<file path="config.mk">
export PLATFORM = ihp-sg13g2
export DESIGN_NAME = serial_write_buffer
export DESIGN_NICKNAME = d
export VERILOG_FILES = /design/src/rtl/serial_write_buffer.sv
export SDC_FILE = /design/constraint.sdc
export NUM_CORES = 1
export LEC_CHECK = 0
export BUFFER_PORTS_ARGS = -buffer_cell sg13g2_buf_2
export CAP_MARGIN = 15
export CORE_MARGIN = 22
export CORE_UTILIZATION = 45
export CTS_CLUSTER_DIAMETER = 80
export DETAILED_ROUTE_END_ITERATION = 10
export GPL_TIMING_DRIVEN = 0
export PLACE_DENSITY_LB_ADDON = 0.05
export SLEW_MARGIN = 20
export SYNTH_ARGS = -nofsm -noshare
export SYNTH_HDL_FRONTEND = slang
export SYNTH_SLANG_ARGS = --single-unit
</file>
<file path="constraint.sdc">
create_clock -name sys_clk -period 3.18 [get_ports sys_clk]
set_input_delay 0.318 -clock sys_clk [delete_from_list [all_inputs] [get_ports sys_clk]]
set_output_delay 0.318 -clock sys_clk [all_outputs]
set_load 0.02 [all_outputs]
</file>
<file path="src/rtl/serial_write_buffer.sv">
// serial_write_buffer
// Parallel-to-serial transmitter. A word and a bit count are captured when a
// transfer starts; one valid bit is presented on out_line per write_sig strobe.
// done_sig reads 1 while idle and 0 while busy or held in reset.
//
// Handshake: start is a level request that is only honoured in IDLE (done_sig=1);
// the cycle in which done_sig=1 and start=1 is the accepting cycle, and data_in and
// write_count are captured on that edge. Once accepted, the transfer is owned by
// the block until done_sig returns to 1. write_sig is a per-bit strobe that only
// matters while bits remain.
module serial_write_buffer #(
  parameter int   BUF_SIZE   = 8,
  parameter bit   LSB_FIRST  = 1'b0,
  parameter logic IDLE_LEVEL = 1'b1,
  localparam int  CTR_SIZE   = $clog2(BUF_SIZE + 1)
) (
  input  logic                sys_clk,
  input  logic                rst_n,
  input  logic                start,
  input  logic                write_sig,
  input  logic [BUF_SIZE-1:0] data_in,
  input  logic [CTR_SIZE-1:0] write_count,
  output logic                out_line,
  output logic                done_sig
);

  typedef enum logic [1:0] {
    ST_RESET = 2'd0,
    ST_IDLE  = 2'd1,
    ST_WRITE = 2'd2
  } state_t;

  localparam logic [CTR_SIZE-1:0] BUF_SIZE_C = CTR_SIZE'(BUF_SIZE);

  state_t              state_q, state_d;
  logic [CTR_SIZE-1:0] ctr_q, ctr_d;
  logic [BUF_SIZE-1:0] shreg_q, shreg_d;
  logic                out_q, out_d;
  logic                done_q, done_d;

  // Load-side helpers: clamped count, aligned word and its first bit.
  logic [CTR_SIZE-1:0] n_clamped;
  logic [CTR_SIZE-1:0] pad_bits;
  logic [BUF_SIZE-1:0] load_word;
  logic                first_bit;
  // Shift-side helpers: register after one advance and the bit it exposes.
  logic [BUF_SIZE-1:0] shifted_word;
  logic                next_bit;

  // Clamp the requested count and align the valid bits so that the first bit
  // to send sits at the output end of the shift register.
  always_comb begin
    n_clamped = (write_count > BUF_SIZE_C) ? BUF_SIZE_C : write_count;
    pad_bits  = BUF_SIZE_C - n_clamped;
    if (LSB_FIRST) begin
      // Valid bits are the top n; bring data_in[BUF_SIZE-n] down to bit 0.
      load_word = data_in >> pad_bits;
      first_bit = load_word[0];
    end else begin
      // Valid bits are the low n; bring data_in[n-1] up to the MSB.
      load_word = data_in << pad_bits;
      first_bit = load_word[BUF_SIZE-1];
    end
  end

  // One-bit advance of the shift register towards the output end.
  always_comb begin
    if (LSB_FIRST) begin
      shifted_word = shreg_q >> 1;
      next_bit     = shreg_q[1];
    end else begin
      shifted_word = shreg_q << 1;
      next_bit     = shreg_q[BUF_SIZE-2];
    end
  end

  // Next-state and registered-output logic for the RESET/IDLE/WRITE machine.
  always_comb begin
    state_d = state_q;
    ctr_d   = ctr_q;
    shreg_d = shreg_q;
    out_d   = out_q;
    done_d  = done_q;
    case (state_q)
      ST_RESET: begin
        state_d = ST_IDLE;
        ctr_d   = '0;
        shreg_d = '0;
        out_d   = IDLE_LEVEL;
        done_d  = 1'b1;
      end
      ST_IDLE: begin
        out_d  = IDLE_LEVEL;
        done_d = 1'b1;
        if (start) begin
          state_d = ST_WRITE;
          ctr_d   = n_clamped;
          shreg_d = load_word;
          done_d  = 1'b0;
          // The first bit is already on the line in the first WRITE cycle.
          out_d   = (n_clamped != '0) ? first_bit : IDLE_LEVEL;
        end
      end
      ST_WRITE: begin
        done_d = 1'b0;
        if (ctr_q != '0) begin
          if (write_sig) begin
            shreg_d = shifted_word;
            ctr_d   = ctr_q - CTR_SIZE'(1);
            // The last bit stays put through the trailing ctr=0 cycle.
            if (ctr_q != CTR_SIZE'(1)) begin
              out_d = next_bit;
            end
          end
        end else begin
          state_d = ST_IDLE;
          out_d   = IDLE_LEVEL;
          done_d  = 1'b1;
        end
      end
      default: begin
        // Unused encoding: recover through RESET while reporting busy.
        state_d = ST_RESET;
        ctr_d   = '0;
        shreg_d = '0;
        out_d   = IDLE_LEVEL;
        done_d  = 1'b0;
      end
    endcase
  end

  // State and output registers; reset forces the line idle immediately.
  always_ff @(posedge sys_clk or negedge rst_n) begin
    if (!rst_n) begin
      state_q <= ST_RESET;
      ctr_q   <= '0;
      shreg_q <= '0;
      out_q   <= IDLE_LEVEL;
      done_q  <= 1'b0;
    end else begin
      state_q <= state_d;
      ctr_q   <= ctr_d;
      shreg_q <= shreg_d;
      out_q   <= out_d;
      done_q  <= done_d;
    end
  end

  assign out_line = out_q;
  assign done_sig = done_q;

endmodule

</file>
==> results of run 1 <==
-- state kept, by name, indices dropped and copies added, names as in the netlist --
signal,flops
done_sig,1
state_q,2
out_line,1
ctr_q,4
shreg_q,7
-- report_power, final --
| part | switching (uW) | internal, uW | total (uW) |
|---|---|---|---|
| Sequential | 30.6 | 368 | 398 |
| Combinational | 156 | 128 | 284 |
| Clock | 42.0 | 32.0 | 74.0 |
-- cells in the final DEF (no fill, tap or decap) --
cell type and n:
inv_1 13, nand3_1 4, a221oi_1 6, buf_4 1
nand2_1 10, mux2_1 4, nor3_1 6, buf_2 23
a21o_1 3, o21ai_1 23, or2_1 3, or3_1 1
dfrbpq_1 15, nor2b_1 6, a22oi_1 10, or4_1 1
buf_8 1, nor2_1 9, and2_1 8, nand3b_1 1
buf_1 16, nand2b_1 7, a21oi_1 9
-- synthesized netlist by cell type, drive strengths merged (4+ instances only) --
cell	count	area [um2]
nor2b	6	54.4
nand2	10	72.6
nor2	9	65.3
dfrbpq	15	735
o21ai	23	209
a21oi	9	81.6
nor3	6	54.4
buf	10	102
a221oi	6	87.1
a22oi	10	108
nand2b	7	63.5
nand3	4	36.3
inv	12	65.3
mux2	4	72.6
and2	8	72.6
-- kinds of logic (layout without fill, tap and decap cells) --
family	Yosys count	in the layout
buffers and inverters	22	54
AND/OR/NAND/NOR	56	56
flip-flops	15	15
AO/OA/AOI/OAI	51	51
multiplexers	4	4
-- area by class of cell --
class | instances | area (um2) | area share [%]
inverters | 12 | 65.3 | 2.90
multi-input cells | 111 | 1080 | 48.1
flip-flops and latches | 15 | 735 | 32.6
plain buffers | 10 | 102 | 4.51
clock buffers | 5 | 45.4 | 2.01
clock inverters | 1 | 5.44 | 0.242
repair buffers | 26 | 216 | 9.59
-- worst max-delay path, delay by kind of cell (launching register included) --
family / cells / cell delay [ps]
buffers and inverters: 3 / 360
AOI/OAI and AO/OA: 3 / 320
and+or+nand+nor: 1 / 280
DFF: 1 / 230
-- worst paths after layout --
kind                         endpoint  slack (ps)  depth (start not counted)
setup / recovery           shreg_q[4]        1860                          7
hold / removal             shreg_q[2]         290                          2
setup reg to reg           shreg_q[4]        1860                          7
hold reg to reg            shreg_q[2]         290                          2
max in group asynchronous  shreg_q[0]        2610                          2
min in group asynchronous    ctr_q[2]         530                          2
-- stage by stage --
| stage | hold WS [ps] | cell area (um2) | util [%] | std cells | power [uW] |
|---|---|---|---|---|---|
| 6_report | 294 | 2250 | 52.9 | 180 | 756 |
| 5_1_grt | 311 | 2250 | 52.9 | 180 | 807 |
| 4_1_cts | 292 | 2250 | 52.9 | 180 | 759 |
| 3_5_place_dp | 278 | 2200 | 51.7 | 174 | 686 |
| 3_3_place_gp | 276 | 2120 | 49.8 | 163 | 669 |
| 2_1_floorplan | 263 | 1980 | - | 148 | 602 |
-- per-layer routing --
layer   routed length, um  up-vias  global-route usage (%)
Metal3               1890       16                    8.17
Metal1                  -      598                       -
Metal4                 67        0                       0
Metal5                  0        -                       0
Metal2               2190      510                    13.0
==> key figures, run 1 <==
STA
  • Final setup skew: 7.29 ps
  • Fin. Hold Viols: 0
  • Final period util: 41.5%
  • TNS Setup: 0 ps
  • Slew headroom: approximately nine tenths
  • Max-fanout violation count: 0
  • Setup ws final: ~1900 ps
  • FMAX: 758 MHz
  • Final Setup Violations: 0
  • Pins Over Slew Limit: 0
  • Worst slew pin tran: 225 ps
  • RSZ-0062 raised after global routing: no
  • Tmin final: around 1300 ps

Yosys
  • Seq cells post-synth: 15
  • Cell area after synthesis: between 0.0015 and 0.002 mm2
  • Ys Warns: 1
  • Sequential area share after synthesis: between 30% and 40%
  • Synthesized area per cell: 13.4 um2
  • Cells after Synth: approximately 150
  • Unique masters post-synth: 23
  • Simple-gate portion of the synthesized area: around 25%
  • Largest family of logic cells by synthesized area: compound AO/OA/AOI/OAI gates
  • Ys flop type: dfrbpq_1
  • Proportion of synthesized area in mux cells: between 3 and 4%
  • Compound-cell area share of the yosys netlist: a little over a quarter
  • Post-Syn Nets: 164
  • Xor/xnor cell area share of the yosys netlist: 0%

CTS
  • CTS buffer count: 5
  • TritonCTS clock tree: done
  • CTS max path bufs: 2
  • Post-CTS setup repair buffer count: 0
  • CTS sink cnt: 15
  • Clock-pin transition on the worst setup and hold timing paths: ~50 ps
  • Post-CTS resize count: 0
  • Skew-Pair Late Insertion Delay: ~180 ps
  • H-tree depth: 2
  • Hold buffer count at CTS: 0
  • Root Buffer: buf_2

Setup path
  • Critical path arrival: between 1000 and 1500 ps
  • Critical Path RT: 3240 ps
  • Critical-path top delay cell: or4_1
  • CP Cell Sequence: or4_1 > a221oi_1 > buf_2 > buf_8 > buf_1 > a221oi_1 > a22oi_1
  • Start point of the critical path: ctr_q[1]
  • Worst path max stage delay: ~280 ps
  • CP Class: reg2reg
  • Most frequent CP cell: a221oi_1
  • Crit-path max FO: 8
  • Crit. End Element: flop
  • Critical path launch point type: flop
  • Reg-to-Reg Start: ctr_q[1]

Finish
  • Fillers: about 260
  • Final net count: 197
  • Share of layout cells above drive strength 1: between 10% and 20%
  • Ant diodes: 0
  • Synthesis-to-finish area growth: 13.4%

Global routing
  • GR Overflow Total: 0
  • All-Layer GR Usage: under 10%
  • Vias in the first global route: 1163
  • First-pass GRT wire length: approximately 7000 um
  • Initial antenna violation count: 0
  • Largest net degree at the start of global routing: 9

Routing
  • Drt drc: 0
  • WL per Instance: roughly 23 um
  • Routed WL: 4150 um
  • Detailed-route via count: approximately 1100
  • Via density: approximately 6.2
  • Drt pass-1 iters: 4
  • Final ANT Viol Nets: 0
  • DR iter-0 viols: 61

Power
  • Peak VDD IR: 0.00177 V
  • Leakage power total: around 0.13 uW
  • Pwr per Cell Area: 336 mW/mm2

Place
  • Detailed placement HPWL: roughly 3300 um
  • Dpl ws: roughly 1800 ps
  • Final RePlAce weighted congestion: around 0.48
  • Port bufs: 15

Die
  • Core Area: approximately 0.0043 mm2
  • Num tapcells: 0
  • Die width: around 110 um
  • Die area: around 0.012 mm2
  • Std cell rows: 17
  • Num ports: 18
  • Die Y: ~110 um
  • Starting Density: 46.6%

Flow run
  • Max Cap Viol: 0

Worst hold path
  • HP Class: reg2reg
  • Hold_sp: shreg_q[2]

Run status
  • Status: complete, no violations
Power figures use the tool's default switching activity.
==> inputs of run 2 (changes only) <==
==> constraint.sdc (replaced) <==
create_clock -name sys_clk -period 1.1 [get_ports sys_clk]
set_input_delay 0.11 -clock sys_clk [delete_from_list [all_inputs] [get_ports sys_clk]]
set_output_delay 0.11 -clock sys_clk [all_outputs]
set_load 0.02 [all_outputs]
==> key figures, run 2 (same netlist as run 1, synthesis figures left out) <==
STA
  • Pins Over Slew Limit: 0
  • RSZ-0062 raised after global routing: yes
  • Slew headroom: 91.1%
  • Fin. Hold Viols: 0
  • FMAX: 932 MHz
  • Worst Hold Slack: about 150 ps
  • Final setup skew: approximately 7.5 ps
  • TNS Setup: 0 ps
  • Worst slew pin tran: about 220 ps
  • Final period util: between 90% and 100%
  • Tmin final: between 1000 and 1500 ps
  • Final Setup Violations: 0
  • Max-fanout violation count: 0

Finish
  • Fillers: 258
  • Most frequent cells in the layout: buf_2, o21ai_1, buf_1
  • Ant diodes: 0
  • Biggest regs: shreg_q x7, ctr_q x4, state_q x2
  • Util after Layout: 55.9%
  • Synthesis-to-finish area growth: 19.9%
  • Multi-input gate area: between 0.001 and 0.0015 mm2
  • Register area: approximately 740 um2
  • Final net count: between 200 and 250
  • Largest register FFs: 7
  • Commonest non-fill, non-tap cell in the layout: buf_2
  • Largest reg by FF count: shreg_q
  • Share of layout cells above drive strength 1: 20.0%

Global routing
  • GR Overflow Total: 0
  • All-Layer GR Usage: approximately 5.2%
  • Initial antenna violation count: 0
  • Metal2 GRT Util: a little over an eighth
  • First-pass GRT wire length: a little over 7000 um
  • Largest net degree at the start of global routing: 9
  • Vias in the first global route: 1185
  • GRT busiest layer: Metal2
  • GR Util Metal3: 8.17%
  • GRT Metal4 Usage: 0%

Flow run
  • Max Cap Viol: 0

Setup path
  • Critical path arrival: 1130 ps
  • Worst R2R End: shreg_q[4]
  • Worst Reg-to-Reg Cells: 7
  • Crit-path max FO: 8
  • Reg-to-Reg Start: ctr_q[0]
  • Critical Path RT: about 1200 ps
  • CP Class: reg2reg
  • Crit. End Element: flop
  • Critical path launch point type: flop
  • Flop2flop setup slack: roughly 27 ps

Power
  • Switching share of power: 29.1%
  • Sequential Power Share: a little under half
  • Peak VDD IR: ~0.011 V
  • Overall Power: 2440 uW
  • Pwr per Cell Area: just over 1000 mW/mm2
  • Net Sw Power: 710 uW
  • Power Internal: 1730 uW
  • Leakage power total: around 0.13 uW
  • Clock group share of total power: 8.8%
  • Logic pwr share: between 40 and 50%

Place
  • Port bufs: 15
  • Detailed placement HPWL: 3340 um
  • Final RePlAce weighted congestion: around 0.48

Die
  • Starting Density: between 40% and 50%
  • Std cell rows: 17
  • Num tapcells: 0
  • Die width: approximately 110 um
  • Die area: around 0.012 mm2
  • Num ports: 18
  • Core Area: about 0.0043 mm2
  • Die Y: roughly 110 um

Worst hold path
  • HP Class: in2reg
  • WHS Endpoint: shreg_q[0]
  • Hold Crit Depth: 3
  • Hold_sp: data_in[0]

CTS
  • CTS max path bufs: 2
  • CTS buffer count: 5
  • CTS sink cnt: 15
  • TritonCTS clock tree: done
  • Root Buffer: buf_2
  • H-tree depth: 2
  • Hold buffer count at CTS: 0
  • Clock-pin transition on the worst setup and hold timing paths: 50 ps
  • Skew-Pair Late Insertion Delay: approximately 190 ps

Routing
  • WL per Instance: between 20 and 25 um
  • Detailed-route via count: between 1000 and 1500
  • Final ANT Viol Nets: 0
  • WL Metal3: 1890 um
  • Wire length on Metal2: about 2300 um
  • Routed WL: approximately 4300 um
  • Drt pass-1 iters: 4
  • Via density: 6.25
  • Drt drc: 0
  • Metal4 WL: between 90 and 100 um
  • DR iter-0 viols: 54

Run status
  • Status: complete, no violations
-- run 2: cell count changes in the layout (fill, tap and decap cells not counted), sizes merged --
cell | previous run | this run
buf | 41 | 46
-- run 2: layout make-up --
type	instances	share of cell area [%]
Buffer	9	3.96
Timing Repair Buffer	32	14.0
Inverter	12	2.74
Clock inverter	1	0.229
Multi-Input combinational cell	111	45.9
Sequential cell	15	31.3
Clock buffer	5	1.91
-- run 2: worst max path at each step --
stage	to	from	slack, ps
after floorplan	shreg_q[4]	ctr_q[1]	90
after global placement	shreg_q[6]	ctr_q[1]	-20
after detailed placement	shreg_q[4]	ctr_q[1]	-200
after CTS	shreg_q[4]	ctr_q[3]	-10
after global routing	shreg_q[4]	ctr_q[0]	-20
final	shreg_q[4]	ctr_q[0]	30
-- run 2: layer usage --
metal | share of wire [%] | vias up
Metal1 | - | 607
Metal2 | 54 | 525
Metal4 | 2.2 | 0
Metal3 | 44 | 25
Metal5 | 0 | -
-- run 2: critical path, cell delays in order, from the launching register on --
cell and delay, ps:
dfrbpq_2 190, or4_1 220, a221oi_1 140, buf_2 130, buf_8 80, buf_16 70, a221oi_1 30, a22oi_1 90
-- run 2: metrics by stage --
step,instance area [um2],worst slack (ps),std cells
floorplan,1980,87.7,148
global placement,2120,-19.9,163
detailed placement,2200,-202,174
CTS,2350,-14.5,185
global route,2380,-15.7,185
finish,2380,26.6,185
-- run 2: power by group through the flow --
stage	Clock [uW]	Sequential, uW	Combinational (uW)
2_1_floorplan	0	1150	593
3_3_place_gp	0	1160	777
3_5_place_dp	0	1160	819
4_1_cts	218	1150	1020
5_1_grt	244	1180	1160
6_report	215	1160	1060
-- run 2: what timing repair did --
action	CTS	global route
cloned	0	0
endpoints found under the setup margin	10	10
gates resized for setup	11	8
setup buffers	5	1
pin swaps	3	3
==> inputs of run 3 (changes only) <==
--- a/config.mk
+++ b/config.mk
@@ -13,6 +13,7 @@
 export DETAILED_ROUTE_END_ITERATION = 10
 export GPL_TIMING_DRIVEN = 0
 export PLACE_DENSITY_LB_ADDON = 0.05
+export SETUP_SLACK_MARGIN = 0.1
 export SLEW_MARGIN = 20
 export SYNTH_ARGS = -nofsm -noshare
 export SYNTH_HDL_FRONTEND = slang
==> key figures, run 3 (same netlist as run 1, synthesis figures left out) <==
CTS
  • CTS max path bufs: 2
  • Skew-Pair Late Insertion Delay: around 190 ps
  • Clock-pin transition on the worst setup and hold timing paths: 50 ps
  • TritonCTS clock tree: done
  • H-tree depth: 2
  • Hold buffer count at CTS: 0
  • CTS sink cnt: 15
  • CTS buffer count: 5
  • Root Buffer: buf_2

STA
  • FMAX: approximately 940 MHz
  • Max-fanout violation count: 0
  • TNS Setup: 0 ps
  • Pins Over Slew Limit: 0
  • Final setup skew: 5.39 ps
  • Slew headroom: 91.1%
  • Fin. Hold Viols: 0
  • Final period util: 96.7%
  • Tmin final: approximately 1100 ps
  • Worst slew pin tran: around 220 ps
  • Setup ws final: 35.9 ps
  • RSZ-0062 raised after global routing: yes
  • Final Setup Violations: 0

Flow run
  • Max Cap Viol: 0

Global routing
  • All-Layer GR Usage: between 5 and 6%
  • First-pass GRT wire length: 7290 um
  • Vias in the first global route: between 1000 and 1500
  • Initial antenna violation count: 0
  • GR Overflow Total: 0
  • Largest net degree at the start of global routing: 9

Power
  • Pwr per Cell Area: 1030 mW/mm2
  • Switching share of power: slightly below 30%
  • Net Sw Power: roughly 750 uW
  • Power Internal: 1770 uW
  • Peak VDD IR: 0.00771 V
  • Clock group share of total power: 8.8%
  • Sequential Power Share: a little under half
  • Leakage power total: about 0.13 uW
  • Logic pwr share: between 40% and 50%
  • Overall Power: approximately 2500 uW

Setup path
  • Critical Path RT: 1170 ps
  • Cell family contributing the most delay on the critical path: simple AND/OR/NAND/NOR gates
  • Reg-to-Reg Start: ctr_q[3]
  • CP Cell Sequence: or4_1 > a221oi_1 > buf_2 > buf_1 > nand2_1 > o21ai_1 > a21o_1
  • Worst R2R End: shreg_q[5]
  • Start point of the critical path: ctr_q[3]
  • Crit-path max FO: 3
  • Crit. End Element: flop
  • Critical path arrival: ~1100 ps
  • Worst path max stage delay: 220 ps
  • Critical path launch point type: flop
  • Flop2flop setup slack: about 36 ps
  • Worst path bufs/invs: 2
  • Critical-path top delay cell: or4_1
  • CP Class: reg2reg
  • Worst Reg-to-Reg Cells: 7

Routing
  • Drt drc: 0
  • DR iter-0 viols: 63
  • Via density: about 6.3
  • Final ANT Viol Nets: 0
  • WL per Instance: about 24 um
  • Detailed-route via count: about 1200
  • Drt pass-1 iters: 4
  • Routed WL: between 4000 and 5000 um

Run status
  • Status: complete, no violations

Place
  • Port bufs: 15
  • Final RePlAce weighted congestion: 0.477
  • Placed cells: roughly 170
  • Dpl ws: -196 ps
  • Detailed placement HPWL: 3450 um

Worst hold path
  • Hold_sp: data_in[0]
  • HP Class: in2reg
  • Hold Crit Depth: 3
  • WHS Endpoint: shreg_q[0]

Die
  • Die width: around 110 um
  • Std cell rows: 17
  • Die area: roughly 0.012 mm2
  • Die Y: between 100 and 150 um
  • Num ports: 18
  • Core Area: ~0.0043 mm2
  • Starting Density: a little under half
  • Num tapcells: 0

Finish
  • Synthesis-to-finish area growth: 22.6%
  • Util after Layout: a little under three fifths
  • Post-Layout Cell Count: between 150 and 200
  • Most frequent cells in the layout: buf_2, o21ai_1, inv_1
  • Ant diodes: 0
  • Fillers: around 250
  • Register area: approximately 740 um2
  • Commonest non-fill, non-tap cell in the layout: buf_2
  • Largest register FFs: 7
  • Share of layout cells above drive strength 1: between 20 and 30%
  • Final net count: 205
  • Multi-input gate area: between 0.001 and 0.0015 mm2
  • Largest reg by FF count: shreg_q
  • Biggest regs: shreg_q x7, ctr_q x4, state_q x2
[run 3: changes by cell type in the layout (fill, tap and decap cells not counted), sizes merged]
cell / before / now
buf: 46 / 49
[run 3: cell type report]
| class | count | share of cell area (%) |
|---|---|---|
| multi-input combinational | 111 | 45.4 |
| sequential | 15 | 30.6 |
| timing repair buffer | 34 | 14.9 |
| buffer | 10 | 4.33 |
| inverter | 12 | 2.68 |
| clock buffer | 5 | 1.86 |
| clock inverter | 1 | 0.224 |
[run 3: how the worst max path moves through the flow]
stage | cells after the start | end | slack (ps)
after CTS | 7 | ctr_q[0] | 30
after detailed placement | 7 | ctr_q[0] | -200
after floorplan | 6 | shreg_q[4] | 100
final | 7 | shreg_q[5] | 40
after global placement | 6 | shreg_q[6] | 4
after global routing | 7 | shreg_q[5] | -20
[run 3: metrics by stage]
step	instance area (um2)	hold slack, ps
2_1_floorplan	1980	207
4_1_cts	2390	139
5_1_grt	2430	142
6_report	2430	148
3_5_place_dp	2200	280
3_3_place_gp	2120	276
[run 3: worst register-to-register path, stage delays in order, from the launching register on]
cell	delay [ps]
dfrbpq_2	190
or4_1	220
a221oi_1	130
buf_2	130
buf_1	100
nand2_1	60
o21ai_1	40
a21o_1	80
[run 3: timing repair]
item,CTS,global route
pin swaps,4,3
setup endpoints to repair,13,13
cloned,0,0
setup buffers,7,1
gates resized for setup,18,12
[run 3: power groups by stage]
stage	combinational (uW)	clock, uW	sequential (uW)
6_report	1140	221	1150
4_1_cts	1070	225	1150
3_5_place_dp	828	0	1160
2_1_floorplan	593	0	1150
3_3_place_gp	775	0	1160
5_1_grt	1250	249	1170
[run 3: metal layers]
layer	GRT usage [%]	share of wire, %	wire (um)
Metal3	8.88	46	2050
Metal5	0	0.18	8
Metal4	0	2.5	114
Metal2	13.7	51	2300
